$ cat src/rtl/fnd_pkg.sv
// Shared FND definitions: segment codes, scan-decoder FSM states and widths.
// Segment codes are active-low {g,f,e,d,c,b,a}; the dp bit is handled separately.
package fnd_pkg;

    localparam int unsigned NUM_DIGITS = 4;
    localparam int unsigned DIGIT_W    = 4;
    localparam int unsigned SEG_W      = 7;
    localparam int unsigned VALUE_W    = 14;

    localparam logic [3:0] COM_BLANK   = 4'hF;
    localparam logic [3:0] BCD_INVALID = 4'hF;

    localparam logic [SEG_W-1:0] SEG_0 = 7'h40;
    localparam logic [SEG_W-1:0] SEG_1 = 7'h79;
    localparam logic [SEG_W-1:0] SEG_2 = 7'h24;
    localparam logic [SEG_W-1:0] SEG_3 = 7'h30;
    localparam logic [SEG_W-1:0] SEG_4 = 7'h19;
    localparam logic [SEG_W-1:0] SEG_5 = 7'h12;
    localparam logic [SEG_W-1:0] SEG_6 = 7'h02;
    localparam logic [SEG_W-1:0] SEG_7 = 7'h78;
    localparam logic [SEG_W-1:0] SEG_8 = 7'h00;
    localparam logic [SEG_W-1:0] SEG_9 = 7'h10;
    localparam logic [SEG_W-1:0] SEG_OFF = 7'h7F;

    typedef enum logic [1:0] {
        ST_WAIT_STABLE,
        ST_ACCEPT,
        ST_WAIT_CHANGE
    } fnd_state_t;

    // Encoder used by the FND display drivers; inverse of fnd_seg_decode.
    function automatic logic [SEG_W-1:0] seg_encode(input logic [DIGIT_W-1:0] digit);
        logic [SEG_W-1:0] seg;
        case (digit)
            4'd0:    seg = SEG_0;
            4'd1:    seg = SEG_1;
            4'd2:    seg = SEG_2;
            4'd3:    seg = SEG_3;
            4'd4:    seg = SEG_4;
            4'd5:    seg = SEG_5;
            4'd6:    seg = SEG_6;
            4'd7:    seg = SEG_7;
            4'd8:    seg = SEG_8;
            4'd9:    seg = SEG_9;
            default: seg = SEG_OFF;
        endcase
        return seg;
    endfunction

endpackage

$ cat src/rtl/fnd_seg_decode.sv
// Combinational 7-segment pattern to BCD decoder; unknown patterns give 4'hF with valid low.
module fnd_seg_decode
    import fnd_pkg::*;
(
    input  logic [SEG_W-1:0]   seg,
    output logic [DIGIT_W-1:0] digit,
    output logic               valid
);

    always_comb begin
        digit = BCD_INVALID;
        valid = 1'b1;
        case (seg)
            SEG_0:   digit = 4'd0;
            SEG_1:   digit = 4'd1;
            SEG_2:   digit = 4'd2;
            SEG_3:   digit = 4'd3;
            SEG_4:   digit = 4'd4;
            SEG_5:   digit = 4'd5;
            SEG_6:   digit = 4'd6;
            SEG_7:   digit = 4'd7;
            SEG_8:   digit = 4'd8;
            SEG_9:   digit = 4'd9;
            default: begin
                digit = BCD_INVALID;
                valid = 1'b0;
            end
        endcase
    end

endmodule

$ cat src/rtl/fnd_scan_decoder.sv
// Recovers the four digits shown on a multiplexed FND by sniffing its scan lines,
// debouncing each digit/segment pair and publishing complete frames as BCD and binary.
module fnd_scan_decoder
    import fnd_pkg::*;
#(
    parameter int unsigned SETTLE_CYCLES  = 4,
    parameter int unsigned TIMEOUT_CYCLES = 1_000_000
) (
    input  logic                           clk,
    input  logic                           reset,
    input  logic [3:0]                     fnd_com,
    input  logic [7:0]                     fnd_data,
    output logic [NUM_DIGITS*DIGIT_W-1:0]  bcd,
    output logic [NUM_DIGITS-1:0]          dp,
    output logic [VALUE_W-1:0]             value,
    output logic                           frame_valid,
    output logic                           frame_err,
    output logic                           com_err
);

    localparam int unsigned SETTLE_W = $clog2(SETTLE_CYCLES + 1);
    localparam int unsigned TMO_W    = $clog2(TIMEOUT_CYCLES + 1);
    localparam logic [11:0] PAIR_IDLE = {COM_BLANK, 8'hFF};

    logic [11:0]                      in_q;
    logic [11:0]                      samp_q;
    logic [11:0]                      acc_q;
    logic [SETTLE_W-1:0]              settle_cnt;
    fnd_state_t                       state;

    logic [NUM_DIGITS*DIGIT_W-1:0]    sh_bcd;
    logic [NUM_DIGITS-1:0]            sh_dp;
    logic [NUM_DIGITS-1:0]            mask;
    logic [NUM_DIGITS-1:0]            inval;
    logic                             complete_q;
    logic [TMO_W-1:0]                 idle_cnt;

    logic [3:0]                       samp_com;
    logic                             stable;
    logic                             com_onehot;
    logic [1:0]                       slot;
    logic [NUM_DIGITS-1:0]            mask_set;
    logic                             accept_now;
    logic                             store_now;
    logic [DIGIT_W-1:0]               dec_digit;
    logic                             dec_valid;
    logic [VALUE_W-1:0]               value_c;

    fnd_seg_decode u_seg_decode (
        .seg   (samp_q[SEG_W-1:0]),
        .digit (dec_digit),
        .valid (dec_valid)
    );

    assign samp_com   = samp_q[11:8];
    assign stable     = (settle_cnt == SETTLE_W'(SETTLE_CYCLES));
    assign com_onehot = $onehot(~samp_com);
    assign accept_now = (state == ST_WAIT_STABLE) && stable && (samp_com != COM_BLANK);
    assign store_now  = accept_now && com_onehot;
    assign mask_set   = mask | (NUM_DIGITS'(1) << slot);

    always_comb begin
        slot = '0;
        case (samp_com)
            4'b1110: slot = 2'd0;
            4'b1101: slot = 2'd1;
            4'b1011: slot = 2'd2;
            4'b0111: slot = 2'd3;
            default: slot = '0;
        endcase
    end

    always_comb begin
        value_c = VALUE_W'(sh_bcd[15:12]) * VALUE_W'(1000)
                + VALUE_W'(sh_bcd[11:8])  * VALUE_W'(100)
                + VALUE_W'(sh_bcd[7:4])   * VALUE_W'(10)
                + VALUE_W'(sh_bcd[3:0]);
    end

    always_ff @(posedge clk) begin
        if (reset) begin
            // Sampler starts at the blanked pair so a held reset value never looks like a stable illegal com.
            in_q        <= PAIR_IDLE;
            samp_q      <= PAIR_IDLE;
            acc_q       <= PAIR_IDLE;
            settle_cnt  <= '0;
            state       <= ST_WAIT_STABLE;
            sh_bcd      <= '0;
            sh_dp       <= '0;
            mask        <= '0;
            inval       <= '0;
            complete_q  <= 1'b0;
            idle_cnt    <= '0;
            bcd         <= '0;
            dp          <= '0;
            value       <= '0;
            frame_valid <= 1'b0;
            frame_err   <= 1'b0;
            com_err     <= 1'b0;
        end else begin
            in_q   <= {fnd_com, fnd_data};
            samp_q <= in_q;
            if (in_q == samp_q) begin
                if (!stable) begin
                    settle_cnt <= settle_cnt + 1'b1;
                end
            end else begin
                settle_cnt <= SETTLE_W'(1);
            end

            frame_valid <= 1'b0;
            frame_err   <= 1'b0;
            com_err     <= 1'b0;
            complete_q  <= 1'b0;

            case (state)
                ST_WAIT_STABLE: begin
                    if (accept_now) begin
                        state   <= ST_ACCEPT;
                        acc_q   <= samp_q;
                        com_err <= ~com_onehot;
                    end
                end
                ST_ACCEPT: begin
                    state <= ST_WAIT_CHANGE;
                end
                ST_WAIT_CHANGE: begin
                    if (samp_q != acc_q) begin
                        state <= ST_WAIT_STABLE;
                    end
                end
                default: begin
                    state <= ST_WAIT_STABLE;
                end
            endcase

            // Completion is handled one cycle after the last store, so it can never share a cycle with a store or com_err.
            if (complete_q) begin
                if (inval == '0) begin
                    bcd         <= sh_bcd;
                    dp          <= sh_dp;
                    value       <= value_c;
                    frame_valid <= 1'b1;
                end else begin
                    frame_err   <= 1'b1;
                end
                mask     <= '0;
                inval    <= '0;
                idle_cnt <= '0;
            end else if (store_now) begin
                sh_bcd[slot*DIGIT_W +: DIGIT_W] <= dec_digit;
                sh_dp[slot]                     <= ~samp_q[7];
                inval[slot]                     <= ~dec_valid;
                mask                            <= mask_set;
                complete_q                      <= (mask_set == '1);
                idle_cnt                        <= '0;
            end else if (mask != '0) begin
                if (idle_cnt == TMO_W'(TIMEOUT_CYCLES - 1)) begin
                    mask     <= '0;
                    inval    <= '0;
                    idle_cnt <= '0;
                end else begin
                    idle_cnt <= idle_cnt + 1'b1;
                end
            end
        end
    end

endmodule
$ cat config.mk
export PLATFORM = asap7
export DESIGN_NAME = fnd_scan_decoder
export DESIGN_NICKNAME = d
export VERILOG_FILES = /design/src/rtl/fnd_pkg.sv /design/src/rtl/fnd_seg_decode.sv /design/src/rtl/fnd_scan_decoder.sv
export SDC_FILE = /design/constraint.sdc
export NUM_CORES = 1
export LEC_CHECK = 0
export BUFFER_PORTS_ARGS = -buffer_cell BUFx2_ASAP7_75t_R
export CORE_ASPECT_RATIO = 0.5
export CORE_MARGIN = 3
export CORE_UTILIZATION = 40
export CORNER = BC
export DETAILED_ROUTE_END_ITERATION = 10
export PLACE_DENSITY = 0.69
export SLEW_MARGIN = 20
export SYNTH_ARGS = -nofsm -noshare
export SYNTH_HDL_FRONTEND = slang
export SYNTH_SLANG_ARGS = --single-unit
$ cat constraint.sdc
# times in ps, capacitances in fF
create_clock -name clk -period 1040 [get_ports clk]
set_input_delay 208 -clock clk [delete_from_list [all_inputs] [get_ports clk]]
set_output_delay 208 -clock clk [all_outputs]
set_load 0.5 [all_outputs]
; Word-level counts from Yosys, hierarchy flattened
; Cells that the tools add are included.
[totals]
reg_bits = 127
in_bits = 14
output_inout_bits = 37
word_cells = 111
[classes]
addsub = 9
n_mul = 3
order_cmp = 2
eq_ne = 24
shift = 3
muxes = 20
bitwise_logic = 10
n_reduce_logical = 22
[ops]
columns = operator, n
row1 = 4-bit one-hot mux with 10 select lines, 1
row2 = 4-bit negation with 34-bit output, 1
row3 = 4-bit by 34-bit variable shift with 16-bit output (first input constant), 1
row4 = 4-bit by 34-bit variable part select with 16-bit output, 1
row5 = 7-bit by 5-bit == test with 1-bit output (second input constant), 3
row6 = 7-bit == test (second input constant), 3
row7 = 20-bit by 1-bit adder with 20-bit output (second input constant), 1
row8 = 20-bit == test (second input constant), 1
row9 = 20-bit 2-to-1 mux, 1
row10 = 16-bit bitwise mux, 1
row11 = 4-bit 2-to-1 mux, 4
row12 = 14-bit by 11-bit adder with 14-bit output, 1
row13 = 14-bit by 4-bit adder with 14-bit output, 1
row14 = 14-bit by 8-bit adder with 14-bit output, 1
row15 = 7-bit by 6-bit == test with 1-bit output (second input constant), 2
row16 = 12-bit == test, 1
row17 = 4-bit == test (second input constant), 3
row18 = 12-bit != test, 1
row19 = 2-bit one-hot mux with 3 select lines, 2
row20 = 4-bit by 7-bit multiplier with 11-bit output (second input constant), 1
row21 = 2-bit AND reduction, 5
row22 = 10-bit OR reduction, 1
row23 = 4-bit by 5-bit multiplier with 9-bit output (second input constant), 1
row24 = 3-bit OR reduction, 3
row25 = other kinds (29), 52

; Logic depth before layout (Yosys ltp)
; Gate-level depths: netlist (run 1).
[depth]
depth_word = 8
ltp_mapped = 16
mapped_depth_nobuf = 15

; By module
; A second synthesis (run 1) with hierarchy kept.
[unflattened]
cells_unflattened = 822
hier_area_um2 = 103.912
[modules_own_cells]
columns = module, instances, cells_per_inst, area_per_inst_um2, seq_area_each_um2
row1 = fnd_scan_decoder, 1, 787, 100.354, 36.742
row2 = fnd_seg_decode, 1, 35, 3.558, 0.000

; Worst setup path after synthesis (run 1)
; OpenSTA, ideal clock, no wires.
[synth_timing]
path_kind = register -> register
start = reg sh_bcd[12]
end = reg value[11]
setup_ps = 15.2
arrival_ps = 400.7
t_required_ps = 1024.8
setup_slack_ps = 624.1
stages_incl_launch_ff = 15
n_path_buf = 1
synth_period_minus_slack_ps = 415.9
path_cell_list = DFFHQNx1 BUFx2 INVx1 AND2x2 XNOR2x2 FAx1 XOR2x2 OA211x2 OA21x2 AO221x1 OAI21x1 AO211x2 OA211x2 XNOR2x2 OA211x2
[synth_between]
elab_chain_cells = 4
[synth_rtl]
columns = element, line_no
row1 = "start, declared", fnd_scan_decoder.sv:31  ; logic [NUM_DIGITS*DIGIT_W-1:0] sh_bcd;
row2 = "start signal, assigned by index", fnd_scan_decoder.sv:151  ; sh_bcd[slot*DIGIT_W +: DIGIT_W] <= dec_digit;
row3 = 4-bit by 7-bit multiplier with 11-bit output, fnd_scan_decoder.sv:74  ; value_c = VALUE_W'(sh_bcd[15:12]) * VALUE_W'(1000)
row4 = 14-bit by 11-bit adder with 14-bit output, fnd_scan_decoder.sv:75  ; + VALUE_W'(sh_bcd[11:8]) * VALUE_W'(100)
row5 = 14-bit by 8-bit adder with 14-bit output, fnd_scan_decoder.sv:76  ; + VALUE_W'(sh_bcd[7:4]) * VALUE_W'(10)
row6 = 14-bit by 4-bit adder with 14-bit output, fnd_scan_decoder.sv:77  ; + VALUE_W'(sh_bcd[3:0]);
row7 = "end signal, assigned", fnd_scan_decoder.sv:142  ; value <= value_c;
row8 = "end, declared", fnd_scan_decoder.sv:15  ; output logic [VALUE_W-1:0] value,
; No other way between the ends.
; A chain may end at the register's enable or synchronous reset.

; Final worst setup path (run 1)
[layout_timing]
start = reg sh_bcd[9]
end = reg value[13]
[layout_between]
elab_chain_cells = 4
[layout_rtl]
columns = element, line_no
row1 = 4-bit by 5-bit multiplier with 9-bit output, fnd_scan_decoder.sv:75
row2 = 14-bit by 11-bit adder with 14-bit output, fnd_scan_decoder.sv:75
row3 = 14-bit by 8-bit adder with 14-bit output, fnd_scan_decoder.sv:76
row4 = 14-bit by 4-bit adder with 14-bit output, fnd_scan_decoder.sv:77
; No other way between the ends.

==> run metrics, run 1 <==
Final period util 44.2%; synthesis-to-finish area growth 11.0%; prevailing post-synth register cell DFFHQNx1; GR peak layer M2; WP data arrival 512 ps; Sum Neg Setup Slack 0 ps; final setup vio count 0; gr usage total 4.54%; post-CTS sizing 0; Pre-antenna DRT Iters 4; Fmax 2170 MHz; FILL cells 1,158; Avg WL per Cell 2.07 um; setup clock skew after layout 8.61 ps; ys async rst share 0%; Clock Latency Late Sink 62 ps; ANT nets after route 0; cell count after synthesis 799; Yosys warning total 1; CTS buffer count 17; Post-Syn Nets 821; Die ar. 492 um2; H-tree depth 4; gpl congestion 0.552; dpl hpwl 1360 um; FP Rows 40; Clk pin slew, worst setup/hold paths 12 ps; top-count cell post-synth DFFHQNx1; crit path time final 460 ps; critical path required time 1091 ps; vias in the first global route 6,195; Post-Route WL 1890 um; chip width 28.5 um; worst min path class flop to flop; Slew Limit Headroom 42.1%; Starting Density 41.8%; PD cells 4340 nW/um2; synthesized area 101 um2; Final Core Density 46.4%; area used by multi-input combinational logic 56.7 um2; CTS tree built; top cell type's share of synthesized area 36.2%; Post-CTS Setup Bufs 0; Synth area leader DFFHQNx1; Syn Area/Cell 0.127 um2; outcome completed; first-pass GRT wire length 3020 um; #FFs+latches synth 126; max-slew violation count 0; Leak 79.5 nW; top cells by count, synth 126 x DFFHQNx1, 98 x INVx1, 85 x NAND2x1; Layout Nets 842; clk root buf BUFx8; crit path capture type flop; grt M3 use 9.59%; number of max-cap violations 0; share of cells above drive strength 1 34.3%; WS Path Type flop to flop; I/O pin total 51; CTS Hold Bufs 0; Max Root-Sink Buffers 2; port buffer count 50; Core Footprint 243 um2; Fin. Hold Viols 0; CP Launch Type flop; Worst-Margin Slew 185 ps; Remaining Overflow, GRT 0; dominant cells by area after synthesis DFFHQNx1 36%, NAND2x1 7.3%, OA211x2 6.8%; crit-path max FO 13; DRT iter0 DRCs 183; GRT M2 Usage 9.70%; Max rail drop VDD 1650 uV; Design Power 0.489 mW; Clock Sinks 126; via count 6,779; grt M4 use 1.44%; Die Ht 17.3 um; unrepaired setup endpoints after global routing no; register area share after synthesis 36.2%; largest net degree at the start of global routing 69; DRC 0; register area 36.7 um2; Netlist cell types 37; vias per cell 7.42; ANT cells 0
-- where the power goes --
part / internal (mW) / switching, mW / leakage [nW]
clock network: 0.183 / 0.105 / 7.40
logic: 0.00728 / 0.00613 / 52.6
registers: 0.184 / 0.00291 / 19.6
total: 0.374 / 0.114 / 79.5
-- cell type report --
cell class,count,share of cell area (%)
clock buffers,20,5.52
clock inverters,12,2.14
inverters,99,3.86
multi-input cells,524,50.4
flip-flops and latches,126,32.7
well taps,80,2.07
repair buffers,52,3.39
-- critical path, stage by stage, from the launching register on --
cell and delay [ps]:
DFFHQNx1 70, FAx1 74, FAx1 67, OR4x1 45
INVx1 15, FAx1 20, INVx1 10, OA21x2 17
AO221x1 23, OAI21x1 14, AO211x2 18, OA211x2 29
OA211x2 24, AO221x1 22
-- final timing paths --
path                            endpoint  slack (ps)              startpoint  cells past startpoint
hold reg to reg     samp_q[9]$_SDFF_PP1_          33      in_q[9]$_SDFF_PP1_                      1
setup reg to reg  value[13]$_SDFFE_PP0P_         580  sh_bcd[9]$_SDFFE_PP0P_                     13
hold / removal      samp_q[9]$_SDFF_PP1_          33      in_q[9]$_SDFF_PP1_                      1
setup / recovery  value[13]$_SDFFE_PP0P_         580  sh_bcd[9]$_SDFFE_PP0P_                     13
-- registers in the layout (all words and copies together) (netlist names), 2 cells and up --
register	flops
idle_cnt	20
bcd	16
sh_bcd	16
value	13
acc_q	12
in_q	12
samp_q	12
dp	4
inval	4
mask	4
sh_dp	4
settle_cnt	3
state	2
-- per-layer routing --
layer	routed length [um]	share of wire (%)
M2	762	40
M3	975	52
M4	104	5.5
M5	49	2.6
M6	0	0
M7	0	0
-- placed cells by master (no fill, tap or decap), drive strengths merged, types with 6 or more instances in the layout --
cell type  synthesis  layout
FA                 8       8
OR2               23      23
XNOR2             19      19
AND3              41      41
OA211             59      59
OA21              25      25
OR3               32      32
BUF               50      72
AND4              16      16
DFFHQN           126     126
INV               99     106
AND2              24      24
OAI21             15      15
AND5               6       6
OR5                8       8
AO21              62      62
NOR2              15      15
NAND2             85      85
XOR2              35      35
OR4               18      18
-- metrics by stage --
step / instance area (um2) / cells / hold slack [ps] / setup WS [ps]
floorplan: 101 / 799 / 35.4 / 624
global placement: 104 / 881 / 36.0 / 581
detailed placement: 104 / 881 / 36.2 / 577
CTS: 113 / 913 / 31.2 / 583
global route: 113 / 913 / 34.2 / 566
finish: 113 / 913 / 33.2 / 580
-- cell families after synthesis --
| kind of cell | synth area share, % |
|---|---|
| AOI/OAI and AO/OA | 20.7 |
| DFF | 36.2 |
| buffers and inverters | 7.88 |
| and+or+nand+nor | 24.5 |
| xor gates and xnor gates | 8.54 |
| adders and majority gates | 2.13 |
(Power assumes the default switching activity.)
==> run 2: changes to the inputs <==
--- a/config.mk
+++ b/config.mk
@@ -5,13 +5,14 @@
 export SDC_FILE = /design/constraint.sdc
 export NUM_CORES = 1
 export LEC_CHECK = 0
+export ABC_AREA = 1
 export BUFFER_PORTS_ARGS = -buffer_cell BUFx2_ASAP7_75t_R
 export CORE_ASPECT_RATIO = 0.5
 export CORE_MARGIN = 3
 export CORE_UTILIZATION = 40
 export CORNER = BC
 export DETAILED_ROUTE_END_ITERATION = 10
-export PLACE_DENSITY = 0.69
+export PLACE_DENSITY = 0.71
 export SLEW_MARGIN = 20
 export SYNTH_ARGS = -nofsm -noshare
 export SYNTH_HDL_FRONTEND = slang
==> constraint.sdc (replaced) <==
# times in ps, capacitances in fF
create_clock -name clk -period 421 [get_ports clk]
set_input_delay 84.2 -clock clk [delete_from_list [all_inputs] [get_ports clk]]
set_output_delay 84.2 -clock clk [all_outputs]
set_load 0.5 [all_outputs]
==> run metrics, run 2 <==
outcome completed; Remaining Overflow, GRT 0 (unchanged); most common cell after layout, fill and taps aside INVx1; prevailing post-synth register cell DFFHQNx1; Synth area leader DFFHQNx1; Clock Sinks 126 (unchanged); Design Power 1.16 mW (+140%); vias in the first global route 6,390 (+3.1%); port buffer count 50 (unchanged); Die ar. 491 um2 (-0.14%); final setup vio count 0 (unchanged); Clock Latency Late Sink 63 ps (about the same); share of cells above drive strength 1 30.9% (-3.5 points); Pre-antenna DRT Iters 3 (-1); largest registers idle_cnt: 20 flops, bcd: 16 flops, sh_bcd: 16 flops; routed wl M4 148 um (+42%); top sig layer M5; Sum Neg Setup Slack 0 ps (unchanged); max-slew violation count 0 (unchanged); Fmax 2710 MHz (+25%); M2 Wirelength 768 um (+0.79%); Most flops, register idle_cnt; Fin. Hold Viols 0 (unchanged); WS Path Type flop to flop; top-count cell post-synth INVx1; CTS tree built; top cells by count, synth 149 x INVx1, 126 x DFFHQNx1, 76 x OA21x2; Max rail drop VDD 3470 uV (+110%); gpl congestion 0.564 (+2.1%); Slew Limit Headroom 71.6% (+30 points); post-CTS sizing 0 (unchanged); worst hold path stage count 1 (unchanged); dominant cells by area after synthesis DFFHQNx1 36%, OA21x2 7.7%, INVx1 6.4%; I/O pin total 51 (unchanged); WP data arrival 413 ps (-99 ps); detailed-routed wire length on M3 936 um (-4.0%); Largest register FFs 20 (unchanged); vias per cell 6.95 (-6.4%); number of max-cap violations 0 (unchanged); CP max stage delay 65 ps (-9 ps); Post-Place Setup Slack 55.0 ps (-522 ps); Post-Syn Nets 849 (+3.4%); ANT cells 0 (unchanged); Clk pin slew, worst setup/hold paths 12 ps (about the same); most frequent cells in the layout 149 x INVx1, 126 x DFFHQNx1, 76 x OA21x2; placed cells 932 (+5.8%); Yosys warning total 1 (unchanged); Max stage delay cell, worst path DFFHQNx1; crit path time final 369 ps (-91.1 ps); final cell count without fillers 964 (+5.6%); worst min path class flop to flop; DRT iter0 DRCs 137 (-25%); Final period util 87.6% (+43 points); CTS buffer count 17 (unchanged); Leak 79.1 nW (-0.51%); FP Rows 40 (unchanged); CP Launch Type flop; chip width 28.5 um (about the same); H-tree depth 4 (unchanged); cell count after synthesis 827 (+3.5%); dpl hpwl 1460 um (+7.0%); Max Root-Sink Buffers 2 (unchanged); largest net degree at the start of global routing 41 (-41%); Starting Density 41.7% (-0.078 points); first-pass GRT wire length 3110 um (+3.0%); CTS Hold Bufs 0 (unchanged); Netlist cell types 35 (-5.4%); number of stages on the worst setup path 12 (-1); via count 6,703 (-1.1%); DRC 0 (unchanged); Post-Route WL 1900 um (+0.48%); Final WS setup 52.0 ps (-528 ps); Die Ht 17.2 um (about the same); unrepaired setup endpoints after global routing no; synthesis-to-finish area growth 11.3%; register area share after synthesis 36.3% (+0.068 points); Post-CTS Setup Bufs 0 (unchanged); Syn Area/Cell 0.122 um2 (-3.6%); gr usage total 4.79% (+0.25 points); R2R cell count 12 (-1); worst path buffer plus inverter count 1 (-1); Layout Nets 893 (+6.1%); critical path required time 465 ps (-627 ps); #FFs+latches synth 126 (unchanged); ys async rst share 0% (unchanged); crit path capture type flop; cells along the critical path FAx1, FAx1, NOR2x1, FAx1, INVx1, NAND2x1, AOI21x1, AOI21x1, OAI21x1, AO21x1, XOR2x1, AOI21x1; clk root buf BUFx8; Core Footprint 243 um2 (unchanged); synthesized area 101 um2 (-0.19%); Crit path max-delay family adder cells; Worst-Margin Slew 90.9 ps (-94.5 ps); top cell type's share of synthesized area 36.3% (+0.068 points); PD cells 10,300 nW/um2 (+140%); ANT nets after route 0 (unchanged); setup clock skew after layout 9.91 ps (+1.29 ps); crit-path max FO 9 (-4); Avg WL per Cell 1.97 um (-4.8%)
[run 2: cell count changes after synthesis, moves of 8 or more]
cell     previous run  this run
NOR2x1             15        49
INVx1              98       149
OA21x2             25        76
BUFx2              50        25
NAND2x2             0         8
NAND2x1            85        55
AOI21x1             5        48
OA211x2            59         5
OR3x1              32         2
OR4x1              18         6
[run 2: final cells by class]
type	instances	area, um2
flip-flops and latches	126	36.7
inverters	153	6.75
clock inverters	12	1.84
well taps	80	2.33
fillers	1151	130
repair buffers	56	4.17
multi-input cells	517	55.1
clock buffers	20	5.77
[run 2: layer usage]
layer	track usage [%]	vias up
M7	0	-
M5	1.29	0
M3	9.73	255
M4	1.85	50
M6	0	0
M1	-	2728
M2	10.3	3670
[run 2: per-stage QoR]
stage / cell area [um2] / hold slack [ps] / utilization [%]
after floorplan: 101 / 34.4 / -
after global placement: 105 / 35.3 / 43.3
after detailed placement: 105 / 35.4 / 43.3
after CTS: 113 / 32.9 / 46.4
after global routing: 113 / 31.7 / 46.4
final: 113 / 29.9 / 46.4
[run 2: worst paths after layout]
check                                              end  slack, ps                   start
worst max-delay path            value[11]$_SDFFE_PP0P_         52  sh_bcd[9]$_SDFFE_PP0P_
worst min-delay path              samp_q[0]$_SDFF_PP1_         30      in_q[0]$_SDFF_PP1_
worst min register to register    samp_q[0]$_SDFF_PP1_         30      in_q[0]$_SDFF_PP1_
worst max register to register  value[11]$_SDFFE_PP0P_         52  sh_bcd[9]$_SDFFE_PP0P_
[run 2: worst reg2reg max path, delay by kind of cell, from the launching register on]
| kind | cells | stage delay, ps |
|---|---|---|
| simple gates | 2 | 38 |
| flops | 1 | 65 |
| compound gates | 5 | 71 |
| xor+xnor | 1 | 19 |
| buf+inv | 1 | 15 |
| fa+ha+maj | 3 | 146 |
[run 2: report_power, final]
part / internal (mW) / switching (mW)
clock: 0.412 / 0.249
combinational: 0.0179 / 0.0184
sequential: 0.456 / 0.00608
total: 0.886 / 0.273
[run 2: kinds of logic (layout without fill, tap and decap cells)]
logic type / after synthesis / after routing / share of synthesized area [%]
flip-flops: 126 / 126 / 36.3
adder cells (fa/ha/maj): 9 / 9 / 1.74
AND/OR/NAND/NOR: 234 / 234 / 21.7
XOR/XNOR: 48 / 48 / 7.65
buffers and inverters: 184 / 241 / 9.28
AO/OA/AOI/OAI: 226 / 226 / 23.3
==> run 3: changes to the inputs <==
--- a/config.mk
+++ b/config.mk
@@ -12,7 +12,7 @@
 export CORE_UTILIZATION = 40
 export CORNER = BC
 export DETAILED_ROUTE_END_ITERATION = 10
-export PLACE_DENSITY = 0.71
+export PLACE_DENSITY = 0.69
 export SLEW_MARGIN = 20
 export SYNTH_ARGS = -nofsm -noshare
 export SYNTH_HDL_FRONTEND = slang
==> constraint.sdc (replaced) <==
# times in ps, capacitances in fF
create_clock -name clk -period 390 [get_ports clk]
set_input_delay 78 -clock clk [delete_from_list [all_inputs] [get_ports clk]]
set_output_delay 78 -clock clk [all_outputs]
set_load 0.5 [all_outputs]
==> run metrics, run 3 (synthesized netlist as in run 2, its figures left out) <==
cells along the critical path INVx1, NAND2x1, AO21x1, AND3x1, FAx1, XOR2x2, NAND2x1, INVx1, NOR2x1, NAND2x1, AOI21x1, AOI21x1, OAI21x1, AO21x1, XOR2x1, AOI21x1; FILL cells 1,169 (+1.6%); WS Path Type flop to flop; DRT iter0 DRCs 130 (-5.1%); Most flops, register idle_cnt; crit-path max FO 4 (-5); worst path buffer plus inverter count 2 (+1); number of stages on the worst setup path 16 (+4); DRC 0 (unchanged); area used by multi-input combinational logic 55.1 um2 (unchanged); setup clock skew after layout 9.41 ps (-0.496 ps); Int Pwr 1.08 mW (+22%); Max Root-Sink Buffers 2 (unchanged); Post-Place Setup Slack 39.8 ps (-15.2 ps); Core Footprint 243 um2 (unchanged); Clock Latency Late Sink 63 ps (about the same); Sequential Power Share 36.7% (-3.2 points); Final WS setup 39.9 ps (-12.1 ps); r2r startpoint sh_bcd[6]$_SDFFE_PP0P_; outcome completed; Slew Limit Headroom 71.8% (+0.16 points); vias in the first global route 6,175 (-3.4%); PD cells 12,000 nW/um2 (+16%); Crit path max-delay family compound AO/OA/AOI/OAI gates; dpl hpwl 1480 um (+1.4%); Sum Neg Setup Slack 0 ps (unchanged); Design Power 1.36 mW (+17%); Clock Sinks 126 (unchanged); ANT nets after route 0 (unchanged); register area 36.7 um2 (unchanged); Avg WL per Cell 1.96 um (-0.73%); switching pwr 0.281 mW (+2.7%); worst setup path start sh_bcd[6]$_SDFFE_PP0P_; Die ar. 491 um2 (unchanged); Post-Route WL 1900 um (-0.32%); Final Core Density 46.9% (+0.40 points); Final period util 89.8% (+2.1 points); crit path time final 350 ps (-18.9 ps); Remaining Overflow, GRT 0 (unchanged); unrepaired setup endpoints after global routing no; Pre-antenna DRT Iters 4 (+1); crit path capture type flop; Fin. Hold Viols 0 (unchanged); ANT cells 0 (unchanged); clk root buf BUFx8; H-tree depth 4 (unchanged); Worst-Margin Slew 90.4 ps (-0.516 ps); post-CTS sizing 0 (unchanged); largest net degree at the start of global routing 37 (-9.8%); vias per cell 6.88 (-1.0%); Clk pin slew, worst setup/hold paths 9 ps (-2 ps); port buffer count 50 (unchanged); Max rail drop VDD 5020 uV (+45%); detailed-routed wire length on M3 919 um (-1.8%); Starting Density 41.7% (unchanged); Fmax 2860 MHz (+5.4%); number of max-cap violations 0 (unchanged); most frequent cells in the layout 149 x INVx1, 126 x DFFHQNx1, 76 x OA21x2; Post-CTS Setup Bufs 0 (unchanged); CTS buffer count 17 (unchanged); share of cells above drive strength 1 31.2% (+0.31 points); R2R cell count 16 (+4); routed wl M4 153 um (+3.4%); max-slew violation count 0 (unchanged); Die Ht 17.2 um (unchanged); Largest register FFs 20 (unchanged); WP data arrival 395 ps (-18 ps); I/O pin total 51 (unchanged); critical path required time 435 ps (-30 ps); largest registers idle_cnt: 20 flops, bcd: 16 flops, sh_bcd: 16 flops; gr usage total 4.78% (-0.0092 points); chip width 28.5 um (unchanged); Layout Nets 897 (+0.45%); Max stage delay cell, worst path FAx1; reg2reg setup slack 40 ps (-12 ps); CTS Hold Bufs 0 (unchanged); worst min path class primary input to flop; critical hold path startpoint fnd_data[0]; FP Rows 40 (unchanged); gpl congestion 0.569 (+0.89%); synthesis-to-finish area growth 12.3%; worst hold path stage count 2 (+1); first-pass GRT wire length 3040 um (-2.1%); CP max stage delay 48 ps (-17 ps); final setup vio count 0 (unchanged); most common cell after layout, fill and taps aside INVx1; CP Launch Type flop; clock power share 60.3% (+3.3 points); Switching Share 20.6% (-2.9 points); CTS tree built; Leak 81.1 nW (+2.5%); via count 6,661 (-0.63%); combinational share of power 2.9% (-0.2 points); M2 Wirelength 763 um (-0.65%)
-- run 3: changes by cell type in the layout (fill, tap and decap cells not counted), sizes merged --
cell     delta
CKINVDC     -3
BUF         +9
INV         -2
-- run 3: worst paths after layout --
kind,to
max,value[11]$_SDFFE_PP0P_
min,in_q[0]$_SDFF_PP1_
max reg2reg,value[11]$_SDFFE_PP0P_
min reg2reg,samp_q[5]$_SDFF_PP1_
-- run 3: layout make-up --
type / instances / share of cell area [%]
Multi-Input combinational cell: 517 / 48.5
Timing Repair Buffer: 60 / 4.03
Inverter: 153 / 5.94
Tap cell: 80 / 2.05
Clock buffer: 25 / 6.61
Clock inverter: 7 / 0.590
Sequential cell: 126 / 32.3
-- run 3: stage by stage --
step	std cells	hold WS (ps)	instance area (um2)
4_1_cts	968	27.3	114
3_5_place_dp	936	35.3	105
5_1_grt	968	26.8	114
3_3_place_gp	936	35.1	105
2_1_floorplan	827	34.4	101
6_report	968	30.1	114
-- run 3: per-layer routing --
metal	up-vias	track usage, %	part of all wire [%]
M1	2733	-	-
M2	3601	10.4	40
M3	269	9.24	48
M4	58	1.97	8.1
M5	0	1.59	3.2
M6	0	0	0
M7	-	0	0
-- run 3: power groups by stage --
stage	registers, mW	clock network (mW)	logic, mW
3_3_place_gp	0.512	0	0.0396
3_5_place_dp	0.513	0	0.0398
5_1_grt	0.499	0.845	0.0417
6_report	0.499	0.820	0.0397
4_1_cts	0.499	0.827	0.0399
2_1_floorplan	0.511	0	0.0343
